Note: the PDK is modified. The flow below ran on ASAP7 with modified .lib files, in which the cells' delays, pin capacitances and power were randomly rescaled. The results are therefore not those of the original ASAP7. The other PDK files (.lef, .gds, wire RC) are unchanged.

`config.mk`:
```
export PLATFORM = asap7
export DESIGN_NAME = memory_bus_responder_flat
export DESIGN_NICKNAME = d
export VERILOG_FILES = /design/src/rtl/memory_bus_responder_pkg.sv /design/src/rtl/memory_bus_responder_if.sv /design/src/rtl/memory_bus_responder_wait_state_counter.sv /design/src/rtl/memory_bus_responder.sv /design/src/flat_wrapper.sv
export SDC_FILE = /design/constraint.sdc
export NUM_CORES = 1
export LEC_CHECK = 0
export BC_NLDM_LIB_FILES = /design/modified/asap7sc7p5t_AO_RVT_FF_nldm_211120.lib /design/modified/asap7sc7p5t_INVBUF_RVT_FF_nldm_220122.lib /design/modified/asap7sc7p5t_OA_RVT_FF_nldm_211120.lib /design/modified/asap7sc7p5t_SIMPLE_RVT_FF_nldm_211120.lib /design/modified/asap7sc7p5t_SEQ_RVT_FF_nldm_220123.lib
export BUFFER_PORTS_ARGS = -buffer_cell BUFx2_ASAP7_75t_R
export CAP_MARGIN = 40
export CORE_MARGIN = 0.5
export CORE_UTILIZATION = 40
export CORNER = BC
export DETAILED_ROUTE_END_ITERATION = 8
export PLACE_DENSITY = 0.66
export SETUP_SLACK_MARGIN = 50.0
export SYNTH_ARGS = -nofsm -noshare
export SYNTH_HDL_FRONTEND = slang
export SYNTH_HIERARCHICAL = 1
export SYNTH_MINIMUM_KEEP_SIZE = 0
export SYNTH_SLANG_ARGS = --single-unit
```
`constraint.sdc`:
```
# times in ps, capacitances in fF
create_clock -name clock -period 95 [get_ports clock]
set_clock_uncertainty 5 [all_clocks]
set_input_delay 19 -clock clock [delete_from_list [all_inputs] [get_ports clock]]
set_output_delay 19 -clock clock [all_outputs]
set_load 5 [all_outputs]
```
`src/rtl/memory_bus_responder_pkg.sv`:
```
// Shared types and constants for the memory bus responder: FSM states,
// decoded regions, the I/O page bounds and the wait-counter width.
package memory_bus_responder_pkg;

  localparam int WAIT_W = 3;

  localparam logic [15:0] IO_PAGE_LO = 16'h7F00;
  localparam logic [15:0] IO_PAGE_HI = 16'h7FFF;

  typedef enum logic [2:0] {IDLE, SETUP, WAIT, DONE, RELEASE} state_t;

  typedef enum logic [1:0] {ROM, RAM, IO} region_t;

endpackage

```
`src/rtl/memory_bus_responder_if.sv`:
```
// Request side and external-memory side of the responder as one bundle.
// The io_cs_n chip select exists only when MEMORY_BUS_RESPONDER_IO_EN is defined.
interface memory_bus_responder_if;

  logic [15:0] addr;
  logic [7:0]  wdata;
  logic        rd_n;
  logic        wr_n;
  logic [7:0]  rdata;
  logic        rdata_oe_n;
  logic        ready;
  logic [15:0] mem_addr;
  logic [7:0]  mem_dout;
  logic [7:0]  mem_din;
  logic        rom_cs_n;
  logic        ram_cs_n;
  logic        mem_oe_n;
  logic        mem_we_n;
`ifdef MEMORY_BUS_RESPONDER_IO_EN
  logic        io_cs_n;
`endif

  modport slave (
`ifdef MEMORY_BUS_RESPONDER_IO_EN
    output io_cs_n,
`endif
    input  addr, wdata, rd_n, wr_n, mem_din,
    output rdata, rdata_oe_n, ready, mem_addr, mem_dout,
    output rom_cs_n, ram_cs_n, mem_oe_n, mem_we_n
  );

  modport master (
`ifdef MEMORY_BUS_RESPONDER_IO_EN
    input  io_cs_n,
`endif
    output addr, wdata, rd_n, wr_n, mem_din,
    input  rdata, rdata_oe_n, ready, mem_addr, mem_dout,
    input  rom_cs_n, ram_cs_n, mem_oe_n, mem_we_n
  );

endinterface

```
`src/rtl/memory_bus_responder_wait_state_counter.sv`:
```
// Wait-state down-counter driven by the responder FSM: load, decrement
// (saturating at zero) and a zero flag.
module wait_state_counter
  import memory_bus_responder_pkg::*;
(
  input  logic              clock,
  input  logic              clear,
  input  logic              load,
  input  logic              dec,
  input  logic [WAIT_W-1:0] load_val,
  output logic [WAIT_W-1:0] count,
  output logic              zero
);

  always_ff @(posedge clock) begin
    if (clear)
      count <= '0;
    else if (load)
      count <= load_val;
    else if (dec && count != '0)
      count <= count - 1'b1;
  end

  assign zero = (count == '0);

endmodule

```
`src/rtl/memory_bus_responder.sv`:
```
// Memory bus responder: decodes a captured request into ROM/RAM(/I/O),
// sequences chip select, OE and WE with per-region wait states and returns read
// data. Optional I/O page enabled by MEMORY_BUS_RESPONDER_IO_EN.
module memory_bus_responder
  import memory_bus_responder_pkg::*;
#(
  parameter logic [15:0] RAM_BASE = 16'h8000,
  parameter int          ROM_WAIT = 2,
  parameter int          RAM_WAIT = 1
)(
  input  logic                   clock,
  input  logic                   clear,
  memory_bus_responder_if.slave  bus
);

  localparam logic [WAIT_W-1:0] ROM_W = WAIT_W'(ROM_WAIT);
  localparam logic [WAIT_W-1:0] RAM_W = WAIT_W'(RAM_WAIT);

  state_t            state, next_state;
  region_t           region, addr_region;
  logic              is_read;
  logic              capture;
  logic [15:0]       addr_q;
  logic [7:0]        wdata_q;
  logic [7:0]        rdata_q;
  logic              load, dec, zero;
  logic [WAIT_W-1:0] count, load_val;
  logic              cs_on, oe_on, we_on, ready_on, write_ok;

  always_comb begin
    addr_region = ROM;
    if (bus.addr >= RAM_BASE)
      addr_region = RAM;
`ifdef MEMORY_BUS_RESPONDER_IO_EN
    else if (bus.addr >= IO_PAGE_LO && bus.addr <= IO_PAGE_HI)
      addr_region = IO;
`endif
  end

  assign capture  = (state == IDLE) && (!bus.rd_n || !bus.wr_n);
  assign load_val = (region == RAM) ? RAM_W : ROM_W;
  assign write_ok = !is_read && (region != ROM);

  wait_state_counter u_wait (
    .clock    (clock),
    .clear    (clear),
    .load     (load),
    .dec      (dec),
    .load_val (load_val),
    .count    (count),
    .zero     (zero)
  );

  // WE is pulsed only in the cycle that hands over to DONE.
  always_comb begin
    next_state = state;
    load       = 1'b0;
    dec        = 1'b0;
    cs_on      = 1'b0;
    oe_on      = 1'b0;
    we_on      = 1'b0;
    ready_on   = 1'b0;
    case (state)
      IDLE: begin
        if (!bus.rd_n || !bus.wr_n)
          next_state = SETUP;
      end
      SETUP: begin
        cs_on = 1'b1;
        oe_on = is_read;
        load  = 1'b1;
        if (load_val == '0) begin
          next_state = DONE;
          we_on      = write_ok;
        end else begin
          next_state = WAIT;
        end
      end
      WAIT: begin
        cs_on = 1'b1;
        oe_on = is_read;
        dec   = 1'b1;
        if (zero || count == WAIT_W'(1)) begin
          next_state = DONE;
          we_on      = write_ok;
        end
      end
      DONE: begin
        cs_on      = 1'b1;
        oe_on      = is_read;
        ready_on   = 1'b1;
        next_state = RELEASE;
      end
      RELEASE: begin
        if (bus.rd_n && bus.wr_n)
          next_state = IDLE;
      end
      default: next_state = IDLE;
    endcase
  end

  always_ff @(posedge clock) begin
    if (clear) begin
      state   <= IDLE;
      region  <= ROM;
      is_read <= 1'b0;
      addr_q  <= '0;
      wdata_q <= '0;
      rdata_q <= '0;
    end else begin
      state <= next_state;
      if (capture) begin
        addr_q  <= bus.addr;
        wdata_q <= bus.wdata;
        is_read <= !bus.rd_n;
        region  <= addr_region;
      end
      if (is_read && (state == SETUP || state == WAIT) && next_state == DONE)
        rdata_q <= bus.mem_din;
    end
  end

  assign bus.mem_addr   = addr_q;
  assign bus.mem_dout   = wdata_q;
  assign bus.rdata      = rdata_q;
  assign bus.ready      = ready_on;
  assign bus.mem_oe_n   = !oe_on;
  assign bus.mem_we_n   = !we_on;
  assign bus.rom_cs_n   = !(cs_on && region == ROM);
  assign bus.ram_cs_n   = !(cs_on && region == RAM);
`ifdef MEMORY_BUS_RESPONDER_IO_EN
  assign bus.io_cs_n    = !(cs_on && region == IO);
`endif
  assign bus.rdata_oe_n = !((state == DONE || state == RELEASE) && is_read && !bus.rd_n);

endmodule
```
`src/flat_wrapper.sv`:
```
// flat-port wrapper written by rule: the top's interface ports become plain ports
module memory_bus_responder_flat import memory_bus_responder_pkg::*;
#(
  parameter logic [15:0] RAM_BASE = 16'h8000,
  parameter int          ROM_WAIT = 2,
  parameter int          RAM_WAIT = 1
)
  (clock, clear, bus_addr, bus_wdata, bus_rd_n, bus_wr_n, bus_mem_din, bus_rdata, bus_rdata_oe_n, bus_ready, bus_mem_addr, bus_mem_dout, bus_rom_cs_n, bus_ram_cs_n, bus_mem_oe_n, bus_mem_we_n);
  memory_bus_responder_if bus_i ();
  input  logic clock;
  input  logic clear;
  input wire logic [$bits(bus_i.addr)-1:0] bus_addr;
  input wire logic [$bits(bus_i.wdata)-1:0] bus_wdata;
  input wire logic [$bits(bus_i.rd_n)-1:0] bus_rd_n;
  input wire logic [$bits(bus_i.wr_n)-1:0] bus_wr_n;
  input wire logic [$bits(bus_i.mem_din)-1:0] bus_mem_din;
  output wire logic [$bits(bus_i.rdata)-1:0] bus_rdata;
  output wire logic [$bits(bus_i.rdata_oe_n)-1:0] bus_rdata_oe_n;
  output wire logic [$bits(bus_i.ready)-1:0] bus_ready;
  output wire logic [$bits(bus_i.mem_addr)-1:0] bus_mem_addr;
  output wire logic [$bits(bus_i.mem_dout)-1:0] bus_mem_dout;
  output wire logic [$bits(bus_i.rom_cs_n)-1:0] bus_rom_cs_n;
  output wire logic [$bits(bus_i.ram_cs_n)-1:0] bus_ram_cs_n;
  output wire logic [$bits(bus_i.mem_oe_n)-1:0] bus_mem_oe_n;
  output wire logic [$bits(bus_i.mem_we_n)-1:0] bus_mem_we_n;
  assign bus_i.addr = bus_addr;
  assign bus_i.wdata = bus_wdata;
  assign bus_i.rd_n = bus_rd_n;
  assign bus_i.wr_n = bus_wr_n;
  assign bus_i.mem_din = bus_mem_din;
  assign bus_rdata = bus_i.rdata;
  assign bus_rdata_oe_n = bus_i.rdata_oe_n;
  assign bus_ready = bus_i.ready;
  assign bus_mem_addr = bus_i.mem_addr;
  assign bus_mem_dout = bus_i.mem_dout;
  assign bus_rom_cs_n = bus_i.rom_cs_n;
  assign bus_ram_cs_n = bus_i.ram_cs_n;
  assign bus_mem_oe_n = bus_i.mem_oe_n;
  assign bus_mem_we_n = bus_i.mem_we_n;
  memory_bus_responder #(.RAM_BASE(RAM_BASE), .ROM_WAIT(ROM_WAIT), .RAM_WAIT(RAM_WAIT)) u_core (.clock(clock), .clear(clear), .bus(bus_i));
endmodule
```
`asap7_excerpts/config.mk`:
```
# From asap7/config.mk (excerpt)
# The design's config.mk overrides what is set with ?=.
export DONT_USE_CELLS          = *x1p*_ASAP7* *xp*_ASAP7*
export DONT_USE_CELLS          += SDF* ICG*
export IO_PLACER_H             ?= M4
export IO_PLACER_V             ?= M5
export PLACE_DENSITY ?= 0.60
export MIN_ROUTING_LAYER       ?= M2
export MIN_CLK_ROUTING_LAYER   ?= M4
export MAX_ROUTING_LAYER       ?= M7
```
`asap7_excerpts/tech.lef`:
```
# From asap7/lef/asap7_tech_1x_201209.lef (excerpt)
LAYER M1
  TYPE ROUTING ;
  DIRECTION VERTICAL ;
  PITCH 0.036 ;
  WIDTH 0.018 ;
END M1
LAYER M2
  TYPE ROUTING ;
  DIRECTION HORIZONTAL ;
  WIDTH 0.018 ;
  PITCH 0.045 0.036 ;
END M2
LAYER M3
  TYPE ROUTING ;
  DIRECTION VERTICAL ;
  PITCH 0.036 ;
  WIDTH 0.018 ;
END M3
LAYER M4
  TYPE ROUTING ;
  DIRECTION HORIZONTAL ;
  PITCH 0.048 ;
  WIDTH 0.024 ;
END M4
LAYER M5
  TYPE ROUTING ;
  DIRECTION VERTICAL ;
  PITCH 0.048 ;
  WIDTH 0.024 ;
END M5
LAYER M6
  TYPE ROUTING ;
  DIRECTION HORIZONTAL ;
  PITCH 0.064 ;
  WIDTH 0.032 ;
END M6
LAYER M7
  TYPE ROUTING ;
  DIRECTION VERTICAL ;
  PITCH 0.064 ;
  WIDTH 0.032 ;
  TYPE ROUTING ;
  DIRECTION VERTICAL ;
END M7
# From asap7/lef/asap7sc7p5t_28_R_1x_220121a.lef (excerpt)
SITE asap7sc7p5t
  CLASS CORE ;
  SIZE 0.054 BY 0.270 ;
END asap7sc7p5t
```
`asap7_excerpts/setRC.tcl`:
```
# From asap7/setRC.tcl (excerpt)
# Resistance in kohm and capacitance in fF, per um of wire. Final timing uses extracted values instead.
set_layer_rc -layer M2 -resistance 4.62311E-02 -capacitance 1.84542E-01
set_layer_rc -layer M3 -resistance 3.63251E-02 -capacitance 1.53955E-01
set_layer_rc -layer M4 -resistance 2.03083E-02 -capacitance 1.89434E-01
set_layer_rc -layer M5 -resistance 1.93005E-02 -capacitance 1.71593E-01
set_layer_rc -layer M6 -resistance 1.18619E-02 -capacitance 1.76146E-01
set_layer_rc -layer M7 -resistance 1.25311E-02 -capacitance 1.47030E-01
set_wire_rc -signal -resistance 3.23151E-02 -capacitance 1.73323E-01
set_wire_rc -clock -resistance 5.13971E-02 -capacitance 1.44549E-01
```
`asap7_excerpts/modified/cells.lib`:
```
/* modified .lib (not the original values) */
/* Excerpt of the modified library that the flow read. It holds, for a selection of cell families,
   the type with the most total area after synthesis of the first run. It also covers part of the
   worst setup path after synthesis of the first run. Delay tables are given for some arcs of that
   path, cut to the rows and columns near its slews and loads. Where several tables fit an arc's
   edges, the slowest sets its delay; tables that set no delay on this path are left out. Further
   tables are examples, with their first few index points only. Units and nominal conditions, the
   same in each file, are given once. Other cells, attributes and tables are omitted. */
/* /design/modified/asap7sc7p5t_AO_RVT_FF_nldm_211120.lib (modified) */
library (asap7sc7p5t_AO_RVT_FF_nldm_211120) {
  delay_model : table_lookup;
  capacitive_load_unit (1,ff);
  leakage_power_unit : "1pW";
  time_unit : "1ps";
  voltage_unit : "1V";
  input_threshold_pct_fall : 50;
  input_threshold_pct_rise : 50;
  nom_voltage : 0.77;
  output_threshold_pct_fall : 50;
  output_threshold_pct_rise : 50;
  slew_lower_threshold_pct_fall : 10;
  slew_lower_threshold_pct_rise : 10;
  slew_upper_threshold_pct_fall : 90;
  slew_upper_threshold_pct_rise : 90;
  lu_table_template (delay_template_7x7_x1) {
    variable_1 : input_net_transition;
    variable_2 : total_output_net_capacitance;
  }
  cell (AO21x1_ASAP7_75t_R) {
    area : 0.08748;
    leakage_power () {
      value : 79.5546;
    }
    pin (Y) {
      direction : output;
      function : "(A1 * A2) + (B)";
      max_capacitance : 46.08;
      timing () {
        related_pin : "B";
        timing_sense : positive_unate;
        timing_type : combinational;
        when : "(!A1 * A2)";
        cell_rise (delay_template_7x7_x1) {
          index_1 ("5, 10, 20");
          index_2 ("0.72, 1.44");
          values ( \
            "8.99841, 10.8556", \
            "10.2937, 12.1264", \
            "12.1394, 14.01" \
          );
        }
      }
    }
    pin (A1) {
      direction : input;
      capacitance : 0.502206;
      rise_capacitance : 0.502206;
      fall_capacitance : 0.495394;
    }
    pin (A2) {
      direction : input;
      capacitance : 0.51368;
      rise_capacitance : 0.51368;
      fall_capacitance : 0.513541;
    }
    pin (B) {
      direction : input;
      capacitance : 0.513915;
      rise_capacitance : 0.507723;
      fall_capacitance : 0.513915;
    }
  }
}
/* /design/modified/asap7sc7p5t_INVBUF_RVT_FF_nldm_220122.lib (modified) */
library (asap7sc7p5t_INVBUF_RVT_FF_nldm_211120) {
  lu_table_template (delay_template_7x7_x1) {
    variable_1 : input_net_transition;
    variable_2 : total_output_net_capacitance;
  }
  power_lut_template (power_template_7x7_x1) {
    variable_1 : input_transition_time;
    variable_2 : total_output_net_capacitance;
  }
  cell (BUFx2_ASAP7_75t_R) {
    area : 0.0729;
    pin (Y) {
      direction : output;
      function : "A";
      max_capacitance : 92.16;
      timing () {
        related_pin : "A";
        timing_sense : positive_unate;
        timing_type : combinational;
        cell_rise (delay_template_7x7_x1) {
          index_1 ("5, 10");
          index_2 ("2.88, 5.76");
          values ( \
            "7.42144, 9.43098", \
            "8.17413, 10.1849" \
          );
        }
      }
    }
    pin (A) {
      direction : input;
      capacitance : 0.398159;
      rise_capacitance : 0.398159;
      fall_capacitance : 0.397927;
    }
  }
  cell (BUFx6f_ASAP7_75t_R) {
    area : 0.1458;
    leakage_power () {
      value : 339.209;
    }
    pin (Y) {
      direction : output;
      function : "A";
      max_capacitance : 184.32;
      internal_power () {
        related_pin : "A";
        rise_power (power_template_7x7_x1) {
          index_1 ("5, 10, 20");
          index_2 ("2.88, 5.76");
          values ( \
            "0.500687, 0.521145", \
            "0.488448, 0.507739", \
            "0.483091, 0.497081" \
          );
        }
      }
    }
    pin (A) {
      direction : input;
      capacitance : 0.91988;
      rise_capacitance : 0.91988;
      fall_capacitance : 0.917438;
    }
  }
  cell (INVx1_ASAP7_75t_R) {
    area : 0.04374;
    leakage_power () {
      value : 30.6592;
    }
    pin (Y) {
      direction : output;
      function : "!A";
      max_capacitance : 46.08;
      timing () {
        related_pin : "A";
        timing_sense : negative_unate;
        timing_type : combinational;
        cell_rise (delay_template_7x7_x1) {
          index_1 ("5, 10, 20");
          index_2 ("0.72, 1.44, 2.88");
          values ( \
            "2.72847, 3.76594, 5.79746", \
            "3.50493, 4.64938, 6.67175", \
            "4.60376, 6.12394, 8.51938" \
          );
        }
      }
    }
    pin (A) {
      direction : input;
      capacitance : 0.546973;
      rise_capacitance : 0.546942;
      fall_capacitance : 0.546973;
    }
  }
}
/* /design/modified/asap7sc7p5t_OA_RVT_FF_nldm_211120.lib (modified) */
library (asap7sc7p5t_OA_RVT_FF_nldm_211120) {
  lu_table_template (delay_template_7x7_x1) {
    variable_1 : input_net_transition;
    variable_2 : total_output_net_capacitance;
  }
  power_lut_template (power_template_7x7_x1) {
    variable_1 : input_transition_time;
    variable_2 : total_output_net_capacitance;
  }
  cell (OA211x2_ASAP7_75t_R) {
    area : 0.11664;
    leakage_power () {
      value : 84.5999;
    }
    pin (Y) {
      direction : output;
      function : "(A1 * B * C) + (A2 * B * C)";
      max_capacitance : 92.16;
      timing () {
        related_pin : "A1";
        timing_sense : positive_unate;
        timing_type : combinational;
        cell_rise (delay_template_7x7_x1) {
          index_1 ("5, 10");
          index_2 ("1.44, 2.88");
          values ( \
            "11.2282, 12.9012", \
            "12.0516, 13.6691" \
          );
        }
      }
      internal_power () {
        related_pin : "C";
        when : "(!A1 * A2 * B)";
        rise_power (power_template_7x7_x1) {
          index_1 ("5, 10, 20");
          index_2 ("1.44, 2.88");
          values ( \
            "0.181403, 0.186145", \
            "0.179721, 0.184303", \
            "0.177633, 0.181504" \
          );
        }
      }
    }
    pin (A1) {
      direction : input;
      capacitance : 0.459991;
      rise_capacitance : 0.456143;
      fall_capacitance : 0.459991;
    }
    pin (A2) {
      direction : input;
      capacitance : 0.484856;
      rise_capacitance : 0.484557;
      fall_capacitance : 0.484856;
    }
    pin (B) {
      direction : input;
      capacitance : 0.371464;
      rise_capacitance : 0.371464;
      fall_capacitance : 0.365747;
    }
    pin (C) {
      direction : input;
      capacitance : 0.380172;
      rise_capacitance : 0.380172;
      fall_capacitance : 0.373271;
    }
  }
}
/* /design/modified/asap7sc7p5t_SIMPLE_RVT_FF_nldm_211120.lib (modified) */
library (asap7sc7p5t_SIMPLE_RVT_FF_nldm_250407) {
  lu_table_template (delay_template_7x7) {
    variable_1 : input_net_transition;
    variable_2 : total_output_net_capacitance;
  }
  cell (AND3x1_ASAP7_75t_R) {
    area : 0.08748;
    cell_leakage_power : 50.2962;
    leakage_power () {
      value : 50.2962;
    }
    pin (Y) {
      direction : output;
      function : "(A * B * C)";
      max_capacitance : 46.08;
      timing () {
        related_pin : "C";
        timing_sense : positive_unate;
        timing_type : combinational;
        cell_rise (delay_template_7x7) {
          index_1 ("5, 10, 20, 40");
          index_2 ("0.72, 1.44");
          values ( \
            "8.39586, 9.67231", \
            "8.72396, 9.99811", \
            "9.31127, 10.5897", \
            "10.1576, 11.4717" \
          );
        }
      }
    }
    pin (A) {
      direction : input;
      capacitance : 0.522658;
      rise_capacitance : 0.521938;
      fall_capacitance : 0.522658;
    }
    pin (B) {
      direction : input;
      capacitance : 0.489958;
      rise_capacitance : 0.489958;
      fall_capacitance : 0.481021;
    }
    pin (C) {
      direction : input;
      capacitance : 0.516334;
      rise_capacitance : 0.516334;
      fall_capacitance : 0.506782;
    }
  }
  cell (NAND2x1_ASAP7_75t_R) {
    area : 0.08748;
    cell_leakage_power : 76.6739;
    leakage_power () {
      value : 76.6739;
    }
    pin (Y) {
      direction : output;
      function : "(!A) + (!B)";
      max_capacitance : 46.08;
      timing () {
        related_pin : "B";
        timing_sense : negative_unate;
        timing_type : combinational;
        cell_fall (delay_template_7x7) {
          index_1 ("5, 10");
          index_2 ("1.44, 2.88, 5.76");
          values ( \
            "5.22162, 7.55776, 12.1668", \
            "6.35701, 8.74246, 13.3628" \
          );
        }
      }
    }
    pin (A) {
      direction : input;
      capacitance : 0.809235;
      rise_capacitance : 0.809235;
      fall_capacitance : 0.783983;
    }
    pin (B) {
      direction : input;
      capacitance : 0.810412;
      rise_capacitance : 0.809205;
      fall_capacitance : 0.810412;
    }
  }
  cell (NOR2x1_ASAP7_75t_R) {
    area : 0.08748;
    cell_leakage_power : 42.6618;
    leakage_power () {
      value : 42.6618;
    }
    pin (Y) {
      direction : output;
      function : "(!A * !B)";
      max_capacitance : 46.08;
      timing () {
        related_pin : "A";
        timing_sense : negative_unate;
        timing_type : combinational;
        cell_rise (delay_template_7x7) {
          index_1 ("5, 10, 20");
          index_2 ("0.72, 1.44, 2.88");
          values ( \
            "5.07968, 6.49394, 9.26006", \
            "5.9921, 7.4515, 10.2315", \
            "7.16759, 8.9076, 11.9966" \
          );
        }
      }
    }
    pin (A) {
      direction : input;
      capacitance : 0.980496;
      rise_capacitance : 0.947475;
      fall_capacitance : 0.980496;
    }
    pin (B) {
      direction : input;
      capacitance : 0.993771;
      rise_capacitance : 0.993771;
      fall_capacitance : 0.992007;
    }
  }
  cell (OR3x1_ASAP7_75t_R) {
    area : 0.08748;
    cell_leakage_power : 59.7015;
    leakage_power () {
      value : 59.7015;
    }
    pin (Y) {
      direction : output;
      function : "(A) + (B) + (C)";
      max_capacitance : 46.08;
      timing () {
        related_pin : "C";
        timing_sense : positive_unate;
        timing_type : combinational;
        cell_fall (delay_template_7x7) {
          index_1 ("5, 10");
          index_2 ("2.88, 5.76, 11.52");
          values ( \
            "21.2596, 27.1645, 38.1016", \
            "21.9654, 27.8746, 38.8149" \
          );
        }
      }
    }
    pin (A) {
      direction : input;
      capacitance : 0.594862;
      rise_capacitance : 0.594862;
      fall_capacitance : 0.593745;
    }
    pin (B) {
      direction : input;
      capacitance : 0.558;
      rise_capacitance : 0.547329;
      fall_capacitance : 0.558;
    }
    pin (C) {
      direction : input;
      capacitance : 0.588104;
      rise_capacitance : 0.576178;
      fall_capacitance : 0.588104;
    }
  }
  cell (TIELOx1_ASAP7_75t_R) {
    area : 0.04374;
    cell_leakage_power : 1.46794;
    leakage_power () {
      value : 1.46794;
    }
    pin (L) {
      direction : output;
      function : "0";
    }
  }
}
/* /design/modified/asap7sc7p5t_SEQ_RVT_FF_nldm_220123.lib (modified) */
library (asap7sc7p5t_SEQ_RVT_FF_nldm_220123) {
  lu_table_template (delay_template_7x7) {
    variable_1 : input_net_transition;
    variable_2 : total_output_net_capacitance;
  }
  power_lut_template (passive_power_template_7x1) {
    variable_1 : input_transition_time;
  }
  cell (DFFHQNx1_ASAP7_75t_R) {
    area : 0.2916;
    leakage_power () {
      value : 155.219;
    }
    pin (QN) {
      direction : output;
      function : "IQN";
      max_capacitance : 46.08;
      timing () {
        related_pin : "CLK";
        timing_sense : non_unate;
        timing_type : rising_edge;
        cell_rise (delay_template_7x7) {
          index_1 ("5, 10");
          index_2 ("0.72, 1.44, 2.88");
          values ( \
            "18.9027, 20.7683, 23.8184", \
            "19.7836, 21.6268, 24.6804" \
          );
        }
      }
    }
    pin (CLK) {
      direction : input;
      capacitance : 0.454149;
      rise_capacitance : 0.450181;
      fall_capacitance : 0.454149;
      internal_power () {
        when : "(!D * !QN)";
        fall_power (passive_power_template_7x1) {
          index_1 ("5, 10, 20");
          values ( \
            "0.82483, 0.818172, 0.812246" \
          );
        }
      }
    }
    pin (D) {
      direction : input;
      capacitance : 0.540574;
      rise_capacitance : 0.540574;
      fall_capacitance : 0.538753;
    }
    ff (IQN,IQNN) {
      clocked_on : "CLK";
      next_state : "!D";
    }
  }
}
```
The following results are with the modified .lib, not the original.
# Use of the excerpt's cells after synthesis of the first run
[synth_cells_by_type]
columns = ["cell_type", "n", "total_area_um2"]
rows = [
  ["DFFHQNx1", 39, 11.372],
  ["OA211x2", 33, 3.849],
  ["BUFx6f", 23, 3.353],
  ["NAND2x1", 30, 2.624],
  ["INVx1", 45, 1.968],
  ["BUFx2", 16, 1.166],
  ["AO21x1", 9, 0.787],
  ["AND3x1", 5, 0.437],
  ["OR3x1", 5, 0.437],
  ["NOR2x1", 2, 0.175],
  ["TIELOx1", 1, 0.044],
  ["types not in the excerpt (12)", 25, 2.858],
  ["total", 233, 29.073],
]

# Slew, load and delay along the worst setup path after synthesis of the first run
# OpenSTA, ideal clock, no wires.
[synth_launch]
kind = "register -> output"
launch_clk_at_ps = 0.0
[synth_arcs]
columns = ["cell_type", "pins", "edge_in_out", "input_transition_ps", "load_fF", "arc_delay_ps", "t_out_ps"]
rows = [
  ["DFFHQNx1", "CLK to QN", "rise to rise", 0.0, 2.87, 22.9, 22.9],
  ["AND3x1", "C to Y", "rise to rise", 14.5, 0.96, 9.4, 32.4],
  ["AO21x1", "B to Y", "rise to rise", 5.2, 0.40, 8.2, 40.6],
  ["BUFx2", "A to Y", "rise to rise", 5.1, 5.64, 9.4, 49.9],
  ["NAND2x1", "B to Y", "rise to fall", 9.6, 1.59, 6.5, 56.5],
  ["OR3x1", "C to Y", "fall to fall", 8.5, 5.00, 26.1, 82.6],
]
[synth_capture]
t_arrival_ps = 82.6
required_ps = 71.0
path_slack_ps = -11.6

The following results are with the modified .lib, not the original.
==> results of run 1 <==
==> cell usage after synthesis (2+ instances only) <==
cell type,n
AOI21x1_ASAP7_75t_R,3
BUFx2_ASAP7_75t_R,16
INVx1_ASAP7_75t_R,45
AND2x2_ASAP7_75t_R,2
AND3x1_ASAP7_75t_R,5
OR3x1_ASAP7_75t_R,5
NOR2x1_ASAP7_75t_R,2
BUFx3_ASAP7_75t_R,6
NAND2x1_ASAP7_75t_R,30
OR2x2_ASAP7_75t_R,3
OA211x2_ASAP7_75t_R,33
DFFHQNx1_ASAP7_75t_R,39
AO21x1_ASAP7_75t_R,9
BUFx6f_ASAP7_75t_R,23
OA21x2_ASAP7_75t_R,4
==> worst register-to-register path: cells and delay by family (launching register included) <==
family                 cells  stage delay (ps)
AND/OR/NAND/NOR            3               32
buffers and inverters      4               27
flip-flops                 1               21
AO/OA/AOI/OAI              1               14
==> registers in the layout (all words and copies together) (netlist names) <==
name                 flops
u_core/state             3
u_core/is_read           1
u_core/u_wait/count      3
u_core/bus.mem_dout      8
u_core/bus.mem_addr     16
u_core/bus.rdata         8
==> cell type report <==
| type | count | area (sq um) | area share [%] |
|---|---|---|---|
| Sequential cell | 39 | 11.40 | 24.93 |
| Multi-Input combinational cell | 102 | 12.10 | 26.46 |
| Tie cell | 1 | 0.04374 | 0.09563 |
| Timing Repair Buffer | 151 | 16.90 | 36.95 |
| Inverter | 45 | 2.464 | 5.387 |
| Clock inverter | 1 | 0.07290 | 0.1594 |
| Tap cell | 62 | 1.808 | 3.953 |
| Clock buffer | 7 | 0.9477 | 2.072 |
==> how the worst min path moves through the flow <==
stage                                        end  slack (ps)   from
after floorplan                  u_core/state[0]          12  clear
after global placement    u_core/u_wait/count[2]          21  clear
after detailed placement  u_core/u_wait/count[2]          21  clear
after CTS                 u_core/u_wait/count[2]           2  clear
after global routing             u_core/state[2]           2  clear
final                     u_core/u_wait/count[2]           3  clear
==> metrics by stage <==
step	hold slack, ps	util [%]	total power [W]
final	2.694	64.45	0.002633
after global placement	21.37	48.72	0.001808
after floorplan	12.06	-	0.001806
after detailed placement	21.48	48.72	0.001812
after global routing	2.146	64.45	0.002706
after CTS	2.119	61.11	0.002528
==> power by group through the flow <==
stage / clock (W) / sequential [W] / combinational [W]
6_report: 0.000388 / 0.000950 / 0.00130
3_3_place_gp: 0 / 0.000991 / 0.000817
4_1_cts: 0.000395 / 0.000952 / 0.00118
2_1_floorplan: 0 / 0.000990 / 0.000815
3_5_place_dp: 0 / 0.000992 / 0.000820
5_1_grt: 0.000407 / 0.000955 / 0.00134
==> layer usage <==
metal / vias up / GRT usage (%) / part of all wire (%)
M1: 929 / - / -
M2: 1161 / 15.76 / 37
M3: 116 / 16.07 / 51
M4: 49 / 2.257 / 7.0
M5: 0 / 2.682 / 4.5
M6: 0 / 0 / 0
M7: - / 0 / 0
==> timing repair <==
item,in CTS,in global routing
setup endpoints to repair,77,77
gates resized for setup,147,19
gates cloned,2,0
setup buffers,37,17
pin swaps,11,11
==> kinds of logic after synthesis <==
family | Yosys count
AO/OA/AOI/OAI | 52
flip-flops | 39
AND/OR/NAND/NOR | 50
other | 1
buffers and inverters | 91
==> qor.log, run 1 <==
qor: run_status.status finished, violations left
qor: run_status.violations setup timing
qor: placed_design.detailed_place.area 34.57 sq um
qor: final_layout.antenna_cells 0
qor: floorplanning.ios 74
qor: route.drt_pass1_iterations 2
qor: grt.aggregate_global_routing_overflow 0
qor: critical_path.worstSetupPathDepth 6
qor: critical_path.length_in_cells_of_the_worst_reg_to_reg_path 8
qor: logic_synthesis.count_of_unique_library_cells_instantiated_by_yosys 23
qor: sta.post-route-min-period 118.8 ps
qor: power.combPwrFrac 49.2%
qor: logic_synthesis.dominant_synthesized_flop_cell DFFHQNx1_ASAP7_75t_R
qor: power.power.share.clock 14.7%
qor: final_layout.most_common_library_cell_in_the_layout_ignoring_fill_and_taps BUFx6f_ASAP7_75t_R
qor: route.drc 0
qor: critical_path.timing.rr.end u_core/bus.mem_addr[14]
qor: logic_synthesis.postSynth.asyncResetShare 0%
qor: logic_synthesis.synth-warning-count 34
qor: clock_tree.post_cts_hold_buffer_count 0
qor: critical_path.endpoint_kind output pin
qor: logic_synthesis.synth-compound-area-share 20.11%
qor: final_layout.syn_to_final_growth 57.32%
qor: critical_path.critical_path_required 71 ps
qor: power.net-switching-power 0.0008047 W
qor: power.power.sequential.fraction 36.1%
qor: placed_design.placed_cells_incl_taps 344
qor: power.vdd.ir_drop.worst 14110 uV
qor: floorplanning.placeable_core_area 70.96 sq um
qor: logic_synthesis.synth_area_leader_cell DFFHQNx1_ASAP7_75t_R
qor: min_path.worstHoldPathType in -> reg
qor: route.wl_m3 283 microns
qor: critical_path.cp_top_family simple AND/OR/NAND/NOR gates
qor: sta.tns -197.6 ps
qor: critical_path.timing.critical_path.fanout_max 3
qor: sta.fmax 8419 MHz
qor: logic_synthesis.mappedNetlistArea 29.07 sq um
qor: clock_tree.worstSkewPairLatency 17 ps
qor: sta.setup_viol 33
qor: logic_synthesis.ys_seq_elements 39
qor: clock_tree.cts_inserted_buffers 5
qor: sta.worstMarginPinSlew 17.53 ps
qor: grt.grt_first_pass_wirelength 884 microns
qor: critical_path.startpoint_type register
qor: placed_design.gp_congestion 0.5002
qor: placed_design.pre_cts_ws -7.007 ps
qor: grt.track_usage 7.599%
qor: critical_path.crit_buf_inv 2
qor: route.detail_route.iter0.violations 32
qor: clock_tree.cts_sinks 39
qor: sta.final_max_slew_viol_count 0
qor: placed_design.buffer_ports.inserted 73
qor: critical_path.setup.worst_path.class reg -> out
qor: logic_synthesis.yosys.area_share.xor_xnor 0%
qor: logic_synthesis.synth_sequential_area_ratio 39.12%
qor: floorplanning.start_util 40.97%
qor: floorplanning.chipHeight 9.525 microns
qor: critical_path.arrival 95 ps
qor: power.power.density 57580 mW/mm^2
qor: route.vias 2255
qor: clock_tree.worst_setup_hold_path_clk_slew 13 ps
qor: power.switching_share 30.56%
qor: logic_synthesis.yosys.area.top_type_share 39.12%
qor: sta.finalCritPeriodShare 125.0%
qor: placed_design.detailed_place_hpwl 360.3 microns
qor: critical_path.internal_reg_to_reg_setup_slack -6 ps
qor: clock_tree.cts-root-to-sink-buffers 2
qor: grt.grt_start_max_net_pins 20
qor: sta.slew_headroom 94.52%
qor: critical_path.critPathMaxStageDelay 23 ps
qor: route.detail_route.vias_per_cell 5.527
qor: sta.grt_setup_unrepaired yes
qor: floorplanning.die-width 9.525 microns
qor: sta.setup_ws -23.78 ps
qor: final_layout.finalInstanceArea 45.74 sq um
qor: route.route.m4.wl 39 microns
qor: floorplanning.die-area 90.73 sq um
qor: final_layout.final_layout_size_suffix_gt1_share 76.88%
qor: logic_synthesis.syn-mean-instance-area 0.1248 sq um
qor: critical_path.cpMaxStageDelayCell DFFHQNx1_ASAP7_75t_R
qor: final_layout.finish.cell_count_without_fillers 408
qor: critical_path.timing.critical_path.cells INVx1, NOR2x1, AO21x2, NAND2x2, OR3x2, BUFx6f
qor: route.antenna_left 0
qor: logic_synthesis.number_of_instances_in_the_synthesized_netlist 233
qor: route.post_drt_wl_per_cell 1.363 microns
qor: clock_tree.tritoncts built
qor: logic_synthesis.simple_gate_share_of_the_synthesized_area 16.10%
qor: logic_synthesis.synth_nets 269
qor: route.wirelength_m2 207 microns
qor: min_path.holdPathStages 2
qor: power.leakage 42.07 nW
qor: grt.first_global_vias 2203
qor: final_layout.final_cell_mix BUFx6f_ASAP7_75t_R (64), BUFx3_ASAP7_75t_R (50), BUFx2_ASAP7_75t_R (40)
qor: critical_path.worstReg2RegStart u_core/state[2]
qor: critical_path.crit_path_end bus_mem_we_n
qor: flow_run.drv_cap 0
qor: logic_synthesis.synth-adder-area-share 0%
qor: logic_synthesis.synth_comb_area_leader buffers and inverters
qor: critical_path.startpoint u_core/u_wait/count[1]
qor: sta.report.final.hold_viol_count 0
qor: logic_synthesis.synth_top_area_cells DFFHQNx1_ASAP7_75t_R (39%), OA211x2_ASAP7_75t_R (13%), BUFx6f_ASAP7_75t_R (12%)
qor: clock_tree.cts-root-buf BUFx2_ASAP7_75t_R
qor: clock_tree.ctsHtreeMaxLevel 2
qor: final_layout.fillers 325
qor: final_layout.final_net_count 381
qor: floorplanning.placementRows 31
qor: power.p_int 0.001829 W
qor: route.route.final.wire_length 556 microns
Power figures use the tool's default switching activity.
==> run 2, diff against run 1 <==
--- a/config.mk
+++ b/config.mk
@@ -12,7 +12,7 @@
 export CORE_UTILIZATION = 40
 export CORNER = BC
 export DETAILED_ROUTE_END_ITERATION = 8
-export PLACE_DENSITY = 0.66
+export PLACE_DENSITY = 0.64
 export SETUP_SLACK_MARGIN = 50.0
 export SYNTH_ARGS = -nofsm -noshare
 export SYNTH_HDL_FRONTEND = slang
==> constraint.sdc (replaced) <==
# times in ps, capacitances in fF
create_clock -name clock -period 110 [get_ports clock]
set_clock_uncertainty 5 [all_clocks]
set_input_delay 22 -clock clock [delete_from_list [all_inputs] [get_ports clock]]
set_output_delay 22 -clock clock [all_outputs]
set_load 5 [all_outputs]
The following results are with the modified .lib, not the original.
==> run 2 against run 1 <==
  * The flow still finishes with violations (setup timing)
  * Register-to-register slack better by 10 ps
  * Critical path type unchanged
  * Setup slack better by 12 ps
  * Die area stayed put
  * Combinational power is 5% lower
==> qor.log, run 2 (same netlist as run 1, synthesis figures left out) <==
qor: run_status.status finished, violations left [unchanged]
qor: run_status.violations setup timing [unchanged]
qor: floorplanning.die-width 9.525 microns [unchanged]
qor: critical_path.timing.critical_path.cells INVx1, NOR2x1, AO21x2, NAND2x2, OR3x2, BUFx6f [unchanged]
qor: floorplanning.placeable_core_area 70.96 sq um [unchanged]
qor: floorplanning.ios 74 [unchanged]
qor: min_path.worstHoldPathType in -> reg [unchanged]
qor: grt.grt_first_pass_wirelength 956 microns [was 884 microns]
qor: placed_design.detailed_place_hpwl 339.9 microns [was 360.3 microns]
qor: sta.final_max_slew_viol_count 0 [unchanged]
qor: final_layout.final_cell_mix BUFx3_ASAP7_75t_R (69), BUFx6f_ASAP7_75t_R (60), INVx1_ASAP7_75t_R (41) [was BUFx6f_ASAP7_75t_R (64), BUFx3_ASAP7_75t_R (50), BUFx2_ASAP7_75t_R (40)]
qor: sta.worstMarginPinSlew 29.31 ps [was 17.53 ps]
qor: sta.setup_viol 5 [was 33]
qor: clock_tree.ctsHtreeMaxLevel 2 [unchanged]
qor: grt.aggregate_global_routing_overflow 0 [unchanged]
qor: floorplanning.start_util 40.97% [unchanged]
qor: clock_tree.cts_inserted_buffers 5 [unchanged]
qor: floorplanning.chipHeight 9.525 microns [unchanged]
qor: power.vdd.ir_drop.worst 11880 uV [was 14110 uV]
qor: route.detail_route.vias_per_cell 5.447 [was 5.527]
qor: sta.post-route-min-period 121.6 ps
qor: power.power.density 50170 mW/mm^2 [was 57580 mW/mm^2]
qor: clock_tree.cts-root-to-sink-buffers 2 [unchanged]
qor: clock_tree.worst_setup_hold_path_clk_slew 12 ps [was 13 ps]
qor: critical_path.timing.critical_path.fanout_max 3 [unchanged]
qor: final_layout.final_net_count 400 [was 381]
qor: sta.slew_headroom 90.84% [was 94.52%]
qor: critical_path.endpoint_kind output pin [unchanged]
qor: flow_run.drv_cap 0 [unchanged]
qor: final_layout.most_common_library_cell_in_the_layout_ignoring_fill_and_taps BUFx3_ASAP7_75t_R [was BUFx6f_ASAP7_75t_R]
qor: power.leakage 43.21 nW [was 42.07 nW]
qor: route.drt_pass1_iterations 3 [was 2]
qor: critical_path.critical_path_required 83 ps [was 71 ps]
qor: floorplanning.placementRows 31 [unchanged]
qor: sta.setup_ws -11.65 ps [was -23.78 ps]
qor: sta.tns -27.60 ps [was -197.6 ps]
qor: sta.grt_setup_unrepaired yes [unchanged]
qor: route.route.final.wire_length 602 microns [was 556 microns]
qor: final_layout.final_layout_size_suffix_gt1_share 72.05% [was 76.88%]
qor: critical_path.arrival 95 ps [about the same]
qor: final_layout.finalInstanceArea 47.31 sq um [was 45.74 sq um]
qor: sta.fmax 8221 MHz
qor: sta.finalCritPeriodShare 110.6%
qor: final_layout.largest_reg_flops 16 [unchanged]
qor: clock_tree.post_cts_hold_buffer_count 0 [unchanged]
qor: sta.report.final.hold_viol_count 0 [unchanged]
qor: route.drc 0 [unchanged]
qor: placed_design.buffer_ports.inserted 73 [unchanged]
qor: clock_tree.cts_sinks 39 [unchanged]
qor: clock_tree.worstSkewPairLatency 17 ps [about the same]
qor: critical_path.startpoint_type register [unchanged]
qor: route.post_drt_wl_per_cell 1.410 microns [was 1.363 microns]
qor: floorplanning.die-area 90.73 sq um [unchanged]
qor: sta.timing.hold.ws 5.625 ps [was 2.694 ps]
qor: clock_tree.cts-root-buf BUFx2_ASAP7_75t_R [unchanged]
qor: placed_design.detailed_place.area 33.18 sq um [was 34.57 sq um]
qor: grt.first_global_vias 2266 [was 2203]
qor: placed_design.gp_congestion 0.5082 [was 0.5002]
qor: route.antenna_left 0 [unchanged]
qor: route.vias 2326 [was 2255]
qor: clock_tree.tritoncts built [unchanged]
qor: critical_path.setup.worst_path.class reg -> out [unchanged]
qor: grt.track_usage 8.242% [was 7.599%]
qor: final_layout.antenna_cells 0 [unchanged]
qor: critical_path.cpMaxStageDelayCell DFFHQNx1_ASAP7_75t_R [unchanged]
qor: final_layout.syn_to_final_growth 62.74% [was 57.32%]
qor: route.detail_route.iter0.violations 31 [was 32]
qor: critical_path.critPathMaxStageDelay 23 ps [about the same]
qor: grt.grt_start_max_net_pins 23 [was 20]
[run 2: cell types whose count changed in the layout (fill, tap and decap cells not counted), sizes merged]
| cell | change |
|---|---|
| BUF | +18 |
| OR2 | +1 |
[run 2: critical path, delay by kind of cell (launching register included)]
kind	cells	cell delay (ps)
buf+inv	2	11
flops	1	23
compound gates	1	14
simple gates	3	28
[run 2: cell type report]
class,instances,area [sq um]
clock buffer,7,0.9477
clock inverter,1,0.07290
fill,352,23.65
inverter,45,2.027
multi-input combinational,103,12.68
sequential,39,11.40
tap,62,1.808
tie,1,0.04374
timing repair buffer,169,18.33
[run 2: through the flow]
step,cells,setup slack [ps],utilization [%],total power [W]
4_1_cts,402,-11.04,62.89,0.002291
6_report,427,-11.65,66.67,0.002374
3_5_place_dp,334,5.405,46.76,0.001515
2_1_floorplan,233,4.894,-,0.001542
3_3_place_gp,334,5.541,46.76,0.001513
5_1_grt,427,-14.58,66.67,0.002440
[run 2: power breakdown]
part	switching [W]	total (W)	internal, W
sequential	0.0000416	0.000809	0.000767
combinational	0.000511	0.00123	0.000719
clock	0.000164	0.000334	0.000170
total	0.000717	0.00237	0.00166
[run 2: routing by layer]
metal | vias to the layer above | global-route usage, % | wire [microns]
M7 | - | 0 | 0
M6 | 0 | 0 | 0
M5 | 0 | 2.490 | 22
M4 | 45 | 2.902 | 48
M3 | 129 | 17.58 | 313
M2 | 1184 | 16.85 | 217
M1 | 968 | - | -
[run 2: worst paths after layout]
kind | start | endpoint | slack (ps) | depth (start not counted)
hold / removal | clear | u_core/u_wait/count[2] | 6 | 2
hold reg to reg | u_core/is_read | u_core/is_read | 22 | 2
setup / recovery | u_core/u_wait/count[2] | bus_mem_we_n | -12 | 6
setup reg to reg | u_core/state[1] | u_core/bus.mem_addr[10] | 4 | 9
[run 2: what timing repair did]
item	CTS	global route
endpoints found under the setup margin	77	77
pin swaps	39	17
gates cloned	4	0
setup buffers	56	25
hold endpoints to repair	0	0
gates resized for setup	132	13
==> run 3, diff against run 2 <==
--- a/config.mk
+++ b/config.mk
@@ -8,11 +8,14 @@
 export BC_NLDM_LIB_FILES = /design/modified/asap7sc7p5t_AO_RVT_FF_nldm_211120.lib /design/modified/asap7sc7p5t_INVBUF_RVT_FF_nldm_220122.lib /design/modified/asap7sc7p5t_OA_RVT_FF_nldm_211120.lib /design/modified/asap7sc7p5t_SIMPLE_RVT_FF_nldm_211120.lib /design/modified/asap7sc7p5t_SEQ_RVT_FF_nldm_220123.lib
 export BUFFER_PORTS_ARGS = -buffer_cell BUFx2_ASAP7_75t_R
 export CAP_MARGIN = 40
+export CELL_PAD_IN_SITES_DETAIL_PLACEMENT = 1
+export CELL_PAD_IN_SITES_GLOBAL_PLACEMENT = 1
 export CORE_MARGIN = 0.5
-export CORE_UTILIZATION = 40
+export CORE_UTILIZATION = 39
 export CORNER = BC
+export CTS_BUF_LIST = BUFx8_ASAP7_75t_R BUFx16f_ASAP7_75t_R
 export DETAILED_ROUTE_END_ITERATION = 8
-export PLACE_DENSITY = 0.64
+export PLACE_DENSITY = 0.79
 export SETUP_SLACK_MARGIN = 50.0
 export SYNTH_ARGS = -nofsm -noshare
 export SYNTH_HDL_FRONTEND = slang
The following results are with the modified .lib, not the original.
==> run 3 against run 2 <==
  * Sequential share of layout area shrank 0.16 points
  * Die area grew 2.3%
  * Largest cell class unchanged
  * The flow still finishes with violations (setup timing)
  * Critical path type unchanged
  * Critical endpoint unchanged
  * Count of clock-buffer cells in the layout shrank 1
  * Sequential power grew 1%
==> qor.log, run 3 (same netlist as run 1, synthesis figures left out) <==
qor: sta.worstMarginPinSlew 25.51 ps [was 29.31 ps]
qor: sta.final_max_slew_viol_count 0 [unchanged]
qor: grt.track_usage 10.00% [was 8.242%]
qor: clock_tree.cts_sinks 39 [unchanged]
qor: route.wirelength_m2 279 microns [was 217 microns]
qor: critical_path.critical_path_required 83 ps [about the same]
qor: run_status.status finished, violations left [unchanged]
qor: sta.tns -26.39 ps [was -27.60 ps]
qor: clock_tree.ctsHtreeMaxLevel 2 [unchanged]
qor: placed_design.pre_cts_ws 4.106 ps [was 5.405 ps]
qor: critical_path.startpoint_type register [unchanged]
qor: route.antenna_left 0 [unchanged]
qor: route.vias 2370 [was 2326]
qor: route.wl_m3 435 microns [was 313 microns]
qor: floorplanning.placementRows 31 [unchanged]
qor: floorplanning.placeable_core_area 71.86 sq um [was 70.96 sq um]
qor: sta.setup_viol 4 [was 5]
qor: route.detail_route.iter0.violations 44 [was 31]
qor: sta.setup_ws -14.83 ps [was -11.65 ps]
qor: clock_tree.worstSkewPairLatency 17 ps [about the same]
qor: critical_path.endpoint_kind output pin [unchanged]
qor: min_path.worstHoldPathType in -> reg [unchanged]
qor: clock_tree.cts_inserted_buffers 5 [unchanged]
qor: floorplanning.start_util 40.46% [was 40.97%]
qor: final_layout.finalInstanceArea 47.63 sq um [was 47.31 sq um]
qor: power.leakage 45.26 nW [was 43.21 nW]
qor: route.drc 0 [unchanged]
qor: final_layout.most_common_library_cell_in_the_layout_ignoring_fill_and_taps BUFx3_ASAP7_75t_R [unchanged]
qor: sta.finalCritPeriodShare 113.5% [was 110.6%]
qor: clock_tree.post_cts_hold_buffer_count 0 [unchanged]
qor: min_path.hold_start clear [unchanged]
qor: flow_run.drv_cap 0 [unchanged]
qor: floorplanning.die-width 9.633 microns [was 9.525 microns]
qor: final_layout.final_layout_size_suffix_gt1_share 71.63% [was 72.05%]
qor: min_path.endpoint_of_the_worst_hold_timing_path u_core/u_wait/count[2] [unchanged]
qor: clock_tree.tritoncts built [unchanged]
qor: final_layout.final_net_count 398 [was 400]
qor: route.detail_route.vias_per_cell 5.576 [was 5.447]
qor: placed_design.detailed_place_hpwl 377.4 microns [was 339.9 microns]
qor: grt.aggregate_global_routing_overflow 0 [unchanged]
qor: sta.report.final.hold_viol_count 0 [unchanged]
qor: grt.grt_first_pass_wirelength 1.113 mm [was 956 microns]
qor: critical_path.worstReg2RegStart u_core/state[2] [was u_core/state[1]]
qor: critical_path.internal_reg_to_reg_setup_slack 4 ps [about the same]
qor: sta.post-route-min-period 124.8 ps [was 121.6 ps]
qor: final_layout.largest_reg_flops 16 [unchanged]
qor: final_layout.antenna_cells 0 [unchanged]
qor: clock_tree.worst_setup_hold_path_clk_slew 6 ps [was 12 ps]
qor: min_path.holdPathStages 2 [unchanged]
qor: route.route.final.wire_length 793 microns [was 602 microns]
qor: final_layout.syn_to_final_growth 63.84% [was 62.74%]
qor: sta.slew_headroom 92.03% [was 90.84%]
qor: critical_path.arrival 98 ps [was 95 ps]
qor: final_layout.seq_area 11.40 sq um [unchanged]
qor: clock_tree.cts-root-buf BUFx8_ASAP7_75t_R [was BUFx2_ASAP7_75t_R]
qor: clock_tree.cts-root-to-sink-buffers 2 [unchanged]
qor: placed_design.buffer_ports.inserted 73 [unchanged]
qor: route.drt_pass1_iterations 4 [was 3]
qor: power.power.density 50920 mW/mm^2 [was 50170 mW/mm^2]
qor: grt.first_global_vias 2423 [was 2266]
qor: final_layout.multi_input_area 12.63 sq um [was 12.68 sq um]
qor: placed_design.gp_congestion 0.5014 [was 0.5082]
qor: floorplanning.die-area 92.79 sq um [was 90.73 sq um]
qor: power.vdd.ir_drop.worst 10580 uV [was 11880 uV]
qor: power.total_power 0.002425 W [was 0.002374 W]
qor: critical_path.timing.critical_path.fanout_max 3 [unchanged]
qor: sta.grt_setup_unrepaired yes [unchanged]
qor: run_status.violations setup timing [unchanged]
qor: final_layout.final_cell_mix BUFx3_ASAP7_75t_R (65), BUFx6f_ASAP7_75t_R (61), INVx1_ASAP7_75t_R (42) [was BUFx3_ASAP7_75t_R (69), BUFx6f_ASAP7_75t_R (60), INVx1_ASAP7_75t_R (41)]
qor: floorplanning.ios 74 [unchanged]
qor: route.post_drt_wl_per_cell 1.866 microns [was 1.410 microns]
qor: floorplanning.chipHeight 9.633 microns [was 9.525 microns]
qor: critical_path.length_in_cells_of_the_worst_reg_to_reg_path 10 [was 9]
qor: critical_path.timing.rr.end u_core/bus.mem_addr[0] [was u_core/bus.mem_addr[10]]
qor: route.route.m4.wl 46 microns [was 48 microns]
qor: final_layout.fillers 543 [was 352]
qor: sta.fmax 8011 MHz [was 8221 MHz]
qor: grt.grt_start_max_net_pins 32 [was 23]
qor: critical_path.setup.worst_path.class reg -> out [unchanged]
qor: placed_design.detailed_place.area 32.92 sq um [was 33.18 sq um]
==> run 3: power breakdown <==
group | internal, W | switching (W) | leakage (nW)
Combinational | 0.000675 | 0.000524 | 37.2
Sequential | 0.000776 | 0.0000455 | 6.57
Clock | 0.000231 | 0.000173 | 1.49
Total | 0.00168 | 0.000743 | 45.3
==> run 3: metrics by stage <==
stage / std cells / util [%] / hold slack [ps]
final: 425 / 66.28 / 6.846
after global routing: 425 / 66.28 / 6.690
after CTS: 396 / 62.24 / 7.335
after detailed placement: 333 / 45.81 / 23.11
after global placement: 333 / 45.81 / 22.71
after floorplan: 233 / - / 15.06
==> run 3: worst max path at each step <==
stage	end	slack, ps	from
4_1_cts	bus_mem_we_n	-10	u_core/u_wait/count[1]
5_1_grt	bus_mem_we_n	-18	u_core/u_wait/count[2]
3_3_place_gp	bus_mem_we_n	6	u_core/u_wait/count[1]
6_report	bus_mem_we_n	-15	u_core/u_wait/count[2]
2_1_floorplan	bus_rdata_oe_n	5	u_core/state[1]
3_5_place_dp	bus_mem_we_n	4	u_core/u_wait/count[2]
==> run 3: worst max-delay path, cell delays in order (launching register included) <==
cell and delay (ps):
DFFHQNx1_ASAP7_75t_R 22, INVx1_ASAP7_75t_R 5, NOR2x1_ASAP7_75t_R 5, AO21x2_ASAP7_75t_R 15, NAND2x2_ASAP7_75t_R 5, OR3x2_ASAP7_75t_R 20
BUFx6f_ASAP7_75t_R 7
==> run 3: routing by layer <==
layer	global-route usage (%)	vias up	share of wire, %
M7	0	-	0
M4	2.453	44	5.8
M2	19.60	1238	35
M3	22.66	122	55
M6	0	0	0
M5	3.399	0	3.9
M1	-	966	-
==> run 3: timing repair <==
action | 4_1_cts | 5_1_grt
pin swaps | 35 | 39
setup buffers | 50 | 28
cloned | 5 | 1
endpoints found under the setup margin | 77 | 77
hold endpoints to repair | 0 | 0
resized for setup | 139 | 11
==> run 3: cell type report <==
type                       instances  area share [%]
clock buffer                       6           2.510
clock inverter                     2          0.2755
inverter                          45           4.255
multi-input combinational        103           26.51
sequential                        39           23.94
tap                               62           3.796
tie                                1         0.09183
timing repair buffer             167           38.63
